**src/rtl/toy_dmem_arb.sv**
```systemverilog
// Two-port round-robin arbiter for the shared data-memory bus, with stall hold,
// an AMO lock, and a source-ID FIFO that routes in-order read acks back to their requester.
module toy_dmem_arb #(
  parameter int ADDR_WIDTH = 32,
  parameter int DATA_WIDTH = 32,
  parameter int OUT_DEPTH  = 4
) (
  input  logic                    clk,
  input  logic                    rst,
  input  logic                    p0_req_vld,
  output logic                    p0_req_rdy,
  input  logic [ADDR_WIDTH-1:0]   p0_req_addr,
  input  logic [DATA_WIDTH-1:0]   p0_req_data,
  input  logic [DATA_WIDTH/8-1:0] p0_req_strb,
  input  logic                    p0_req_opcode,
  input  logic                    p0_req_lock,
  output logic                    p0_ack_vld,
  input  logic                    p0_ack_rdy,
  output logic [DATA_WIDTH-1:0]   p0_ack_data,
  input  logic                    p1_req_vld,
  output logic                    p1_req_rdy,
  input  logic [ADDR_WIDTH-1:0]   p1_req_addr,
  input  logic [DATA_WIDTH-1:0]   p1_req_data,
  input  logic [DATA_WIDTH/8-1:0] p1_req_strb,
  input  logic                    p1_req_opcode,
  input  logic                    p1_req_lock,
  output logic                    p1_ack_vld,
  input  logic                    p1_ack_rdy,
  output logic [DATA_WIDTH-1:0]   p1_ack_data,
  output logic                    mem_req_vld,
  input  logic                    mem_req_rdy,
  output logic [ADDR_WIDTH-1:0]   mem_req_addr,
  output logic [DATA_WIDTH-1:0]   mem_req_data,
  output logic [DATA_WIDTH/8-1:0] mem_req_strb,
  output logic                    mem_req_opcode,
  input  logic                    mem_ack_vld,
  output logic                    mem_ack_rdy,
  input  logic [DATA_WIDTH-1:0]   mem_ack_data,
  output logic                    err_unexp_ack
);

  localparam logic TOY_BUS_READ  = 1'b0;
  localparam logic TOY_BUS_WRITE = 1'b1;
  localparam int   PTR_W         = $clog2(OUT_DEPTH);
  localparam int   CNT_W         = PTR_W + 1;

  logic                 rr_ptr_q, rr_ptr_d;
  logic                 hold_q, hold_d;
  logic                 hold_id_q, hold_id_d;
  logic                 lock_valid_q, lock_valid_d;
  logic                 lock_owner_q, lock_owner_d;
  logic [OUT_DEPTH-1:0] fifo_q, fifo_d;
  logic [PTR_W-1:0]     wr_ptr_q, wr_ptr_d;
  logic [PTR_W-1:0]     rd_ptr_q, rd_ptr_d;
  logic [CNT_W-1:0]     count_q, count_d;
  logic                 err_q, err_d;

  logic       fifo_full, fifo_empty, head_id;
  logic [1:0] elig;
  logic       gnt_vld, gnt_id, accept, push, pop, gnt_lock;

  assign fifo_full  = (count_q == CNT_W'(OUT_DEPTH));
  assign fifo_empty = (count_q == '0);
  assign head_id    = fifo_q[rd_ptr_q];

  // A full FIFO blocks reads even when an ack pops in the same cycle.
  assign elig[0] = p0_req_vld && ((p0_req_opcode == TOY_BUS_WRITE) || !fifo_full);
  assign elig[1] = p1_req_vld && ((p1_req_opcode == TOY_BUS_WRITE) || !fifo_full);

  // NOTE: every always_comb output gets a default first so no path leaves it unassigned (no latch).
  always_comb begin
    gnt_vld = 1'b0;
    gnt_id  = 1'b0;
    if (hold_q) begin
      gnt_id  = hold_id_q;
      gnt_vld = elig[hold_id_q];
    end else if (lock_valid_q) begin
      gnt_id  = lock_owner_q;
      gnt_vld = elig[lock_owner_q];
    end else if (&elig) begin
      gnt_id  = rr_ptr_q;
      gnt_vld = 1'b1;
    end else if (elig[0]) begin
      gnt_vld = 1'b1;
    end else if (elig[1]) begin
      gnt_id  = 1'b1;
      gnt_vld = 1'b1;
    end
  end

  assign mem_req_vld    = gnt_vld;
  assign mem_req_addr   = gnt_id ? p1_req_addr   : p0_req_addr;
  assign mem_req_data   = gnt_id ? p1_req_data   : p0_req_data;
  assign mem_req_strb   = gnt_id ? p1_req_strb   : p0_req_strb;
  assign mem_req_opcode = gnt_id ? p1_req_opcode : p0_req_opcode;
  assign gnt_lock       = gnt_id ? p1_req_lock   : p0_req_lock;
  assign p0_req_rdy     = gnt_vld && !gnt_id && mem_req_rdy;
  assign p1_req_rdy     = gnt_vld &&  gnt_id && mem_req_rdy;

  assign accept = gnt_vld && mem_req_rdy;
  assign push   = accept && (mem_req_opcode == TOY_BUS_READ);

  // An ack with nothing outstanding is swallowed (rdy=1) and only flags the error.
  assign mem_ack_rdy   = fifo_empty ? 1'b1 : (head_id ? p1_ack_rdy : p0_ack_rdy);
  assign pop           = mem_ack_vld && mem_ack_rdy && !fifo_empty;
  assign p0_ack_vld    = mem_ack_vld && !fifo_empty && !head_id;
  assign p1_ack_vld    = mem_ack_vld && !fifo_empty &&  head_id;
  assign p0_ack_data   = mem_ack_data;
  assign p1_ack_data   = mem_ack_data;
  assign err_unexp_ack = err_q;

  always_comb begin
    rr_ptr_d     = accept ? ~rr_ptr_q : rr_ptr_q;
    hold_d       = gnt_vld && !mem_req_rdy;
    hold_id_d    = gnt_id;
    lock_valid_d = lock_valid_q;
    lock_owner_d = lock_owner_q;
    if (accept) begin
      if (!lock_valid_q && gnt_lock) begin
        lock_valid_d = 1'b1;
        lock_owner_d = gnt_id;
      end else if (lock_valid_q && (gnt_id == lock_owner_q) && !gnt_lock) begin
        lock_valid_d = 1'b0;
      end
    end
    fifo_d = fifo_q;
    if (push) fifo_d[wr_ptr_q] = gnt_id;
    wr_ptr_d = wr_ptr_q + PTR_W'(push);
    rd_ptr_d = rd_ptr_q + PTR_W'(pop);
    count_d  = count_q + CNT_W'(push) - CNT_W'(pop);
    err_d    = err_q || (mem_ack_vld && fifo_empty);
  end

  // NOTE: state registers use non-blocking assignments so every flop samples pre-edge values.
  always_ff @(posedge clk) begin
    if (rst) begin
      rr_ptr_q     <= 1'b0;
      hold_q       <= 1'b0;
      hold_id_q    <= 1'b0;
      lock_valid_q <= 1'b0;
      lock_owner_q <= 1'b0;
      // NOTE: the ID storage is reset as well; it is a few bits and keeps head_id defined.
      fifo_q       <= '0;
      wr_ptr_q     <= '0;
      rd_ptr_q     <= '0;
      count_q      <= '0;
      err_q        <= 1'b0;
    end else begin
      rr_ptr_q     <= rr_ptr_d;
      hold_q       <= hold_d;
      hold_id_q    <= hold_id_d;
      lock_valid_q <= lock_valid_d;
      lock_owner_q <= lock_owner_d;
      fifo_q       <= fifo_d;
      wr_ptr_q     <= wr_ptr_d;
      rd_ptr_q     <= rd_ptr_d;
      count_q      <= count_d;
      err_q        <= err_d;
    end
  end

endmodule

```
**config.mk**
```make
export PLATFORM = ihp-sg13g2
export DESIGN_NAME = toy_dmem_arb
export DESIGN_NICKNAME = d
export VERILOG_FILES = /design/src/rtl/toy_dmem_arb.sv
export SDC_FILE = /design/constraint.sdc
export NUM_CORES = 1
export LEC_CHECK = 0
export BUFFER_PORTS_ARGS = -buffer_cell sg13g2_buf_2
export CAP_MARGIN = 15
export CORE_MARGIN = 20
export CORE_UTILIZATION = 34
export DETAILED_ROUTE_END_ITERATION = 10
export GPL_TIMING_DRIVEN = 0
export PLACE_DENSITY = 0.79
export RECOVER_POWER = 25
export SYNTH_ARGS = -nofsm -noshare
export SYNTH_HDL_FRONTEND = slang
export SYNTH_SLANG_ARGS = --single-unit
```
**constraint.sdc**
```tcl
create_clock -name clk -period 1.5 [get_ports clk]
set_input_delay 0.075 -clock clk [delete_from_list [all_inputs] [get_ports clk]]
set_output_delay 0.075 -clock clk [all_outputs]
set_load 0.005 [all_outputs]
```
==> run_results.csv <==
group,metric,value,unit
clock_network,cts_buffers,5,
clock_network,worstSkewPairLatency,190,ps
synthesis,synth_cells,256,
placed_design,place_hpwl,18640,um
global_routing,grt_max_degree,9,
power,vdd_ir_drop_max,0.003832,V
synthesis,seq_area_frac_synth,22.83,%
sta,slew_headroom,88.88,%
worst_hold_path,hp-class,"in2reg",
synthesis,syn_avg_cell_area,14.25,um2
synthesis,synth_largest_type_area_fraction,39.29,%
synthesis,synth_top_flop_cell,"dfrbpq_1",
clock_network,root_buffer,"buf_4",
global_routing,grtUsageTotal,12.13,%
floorplan,start_util,35.97,%
sta,period_minus_slack,1497,ps
layout,syn_to_final_growth,88.66,%
sta,rsz0062_at_grt,"true",
sta,finalHoldViolCount,0,
layout,drive_gt1_share,48.90,%
power,power_leakage,256.3,nW
global_routing,antenna_found_initial,0,
sta,maxSlewViolCount,0,
global_routing,overflow,0,
synthesis,yosys_warnings,1,
clock_network,ctsHoldBuffers,0,
clock_network,cts_max_level,2,
sta,max_freq,667.9,MHz
floorplan,num_io_pins,320,
route,wl_metal2,10300,um
sta,post-route-period-util,99.81,%
layout,final_util,67.87,%
sta,skew,4.407,ps
layout,fin_nets,770,
route,antenna_left,0,
synthesis,synth_top_area_cell,"mux2_1",
power,power_density,312.3,nW/um2
clock_network,path_clk_slew,40,ps
route,wl_metal4,857,um
floorplan,rows,26,
critical_path,crit_type,"reg2out",
sta,drv_fanout,0,
global_routing,grt_first_pass_wirelength,25470,um
critical_path,critPathMaxFanout,8,
route,wl_metal3,9219,um
synthesis,netlist_top_cells_count,"79 x mux2_1, 71 x buf_1, 17 x dfrbpq_1",
synthesis,netlist_area,3649,um2
critical_path,crit_arrival,1420,ps
floorplan,nWellTaps,0,
global_routing,grt_pass1_vias,2684,
critical_path,rrSetupSlack,20,ps
floorplan,core_area,10140,um2
clock_network,clk_path_buf_depth,2,
floorplan,die-area,20620,um2
route,wirelength,20380,um
synthesis,synthTopCellsByArea,"mux2_1 39%, dfrbpq_1 23%, buf_1 14%",
critical_path,start_kind,"flop",
critical_path,end_kind,"primary output",
critical_path,cp.required,1420,ps
layout,num_antenna_cells,0,
route,post_drt_wl_per_cell,34.48,um
route,vias,2940,
power,finalPower,0.002150,W
placed_design,dpl-instance-area,6432,um2
run,drv_cap,0,
sta,setup_violations,0,
synthesis,synth_most_common_cell,"mux2_1",
floorplan,die_y,143.6,um
placed_design,port-buffer-count,286,
synthesis,ys_seq_elements,17,
run_status,status,"complete, no violations",
floorplan,fp.dieW,143.6,um
route,post-route-drc-count,0,
placed_design,routabilityCongestion,0.6388,
route,drt-pass1-iter-count,4,
clock_network,cts_tree,"done",
route,drtIter0Drc,189,
layout,fin_area,6884,um2
sta,worst_pin_slew,278.8,ps
synthesis,synth_cell_types,26,
clock_network,cts_sinks,17,
route,viasPerCell,4.975,
## cells by family after synthesis
| logic type | Yosys count | share of synthesized area [%] |
|---|---|---|
| other | 1 | 0.1989 |
| buffers and inverters | 83 | 16.61 |
| muxes | 80 | 40.33 |
| and+or+nand+nor | 49 | 11.64 |
| AOI/OAI and AO/OA | 19 | 5.616 |
| DFF | 17 | 22.83 |
| xor gates and xnor gates | 7 | 2.785 |
## cells in the final DEF (no fill, tap or decap), types with 3 or more instances in the layout
master      n
a21o_1      3
a21oi_1     8
a221oi_1    3
a22oi_1     3
buf_1     109
buf_16      5
buf_2     265
buf_4       6
buf_8       6
dfrbpq_1   13
dfrbpq_2    4
inv_1      11
mux2_1     79
nand2_1     8
nand3_1     3
nor2_1     12
nor2b_1    10
nor3_1      3
tiehi      17
xnor2_1     5
## sequential cells by signal, summed over array words and instances (netlist names)
| signal | count |
|---|---|
| err_unexp_ack | 1 |
| fifo_q | 4 |
| wr_ptr_q | 2 |
| hold_q | 1 |
| lock_owner_q | 1 |
| lock_valid_q | 1 |
| rr_ptr_q | 1 |
| rd_ptr_q | 2 |
| hold_id_q | 1 |
| count_q | 3 |
## worst max-delay path: stages, from the launching register on
cell	delay, ps
dfrbpq_2	200
nor2b_2	90
a221oi_1	180
a21o_1	170
buf_8	90
buf_16	70
buf_16	60
buf_16	60
buf_16	70
mux2_1	160
buf_2	90
## through the flow
stage	setup TNS, ps	hold WS [ps]	cells	worst slack, ps
6_report	0	32.53	591	2.866
5_1_grt	-3039	22.56	591	-85.87
4_1_cts	0	29.75	586	2.992
3_5_place_dp	-4187	232.7	568	-348.1
3_3_place_gp	-5.069	226.1	558	-3.126
2_1_floorplan	0	133.7	272	156.8
## area by class of cell
| cell class | instances | area, um2 |
|---|---|---|
| buffer | 75 | 647.7 |
| fill | 545 | 3259 |
| clock buffer | 5 | 72.58 |
| multi-input combinational | 155 | 2210 |
| sequential | 17 | 840.1 |
| clock inverter | 3 | 16.33 |
| tie | 17 | 123.4 |
| timing repair buffer | 311 | 2930 |
| inverter | 8 | 43.55 |
## per-layer routing
layer / part of all wire (%) / track usage (%) / up-vias
Metal4: 4.2 / 0.4828 / 0
Metal3: 45 / 18.29 / 101
Metal1: - / - / 1479
Metal2: 51 / 31.36 / 1360
Metal5: 0 / 0 / -
## worst paths after layout
kind,startpoint,end,depth (start not counted)
setup reg to reg,count_q[2],count_q[1],9
setup / recovery,count_q[2],mem_req_data[26],10
hold reg to reg,fifo_q[0],fifo_q[0],2
hold / removal,mem_req_rdy,hold_q,2
## power by group
part / switching (W) / internal, W / total [W]
clock: 0.000117 / 0.000128 / 0.000245
combinational: 0.000460 / 0.000729 / 0.00119
sequential: 0.0000273 / 0.000688 / 0.000715
## timing repair
item | in CTS | in global routing
gates resized for setup | 23 | 17
pin swaps | 6 | 3
setup buffers | 10 | 5
setup endpoints to repair | 65 | 56
(Power assumes the default switching activity.)
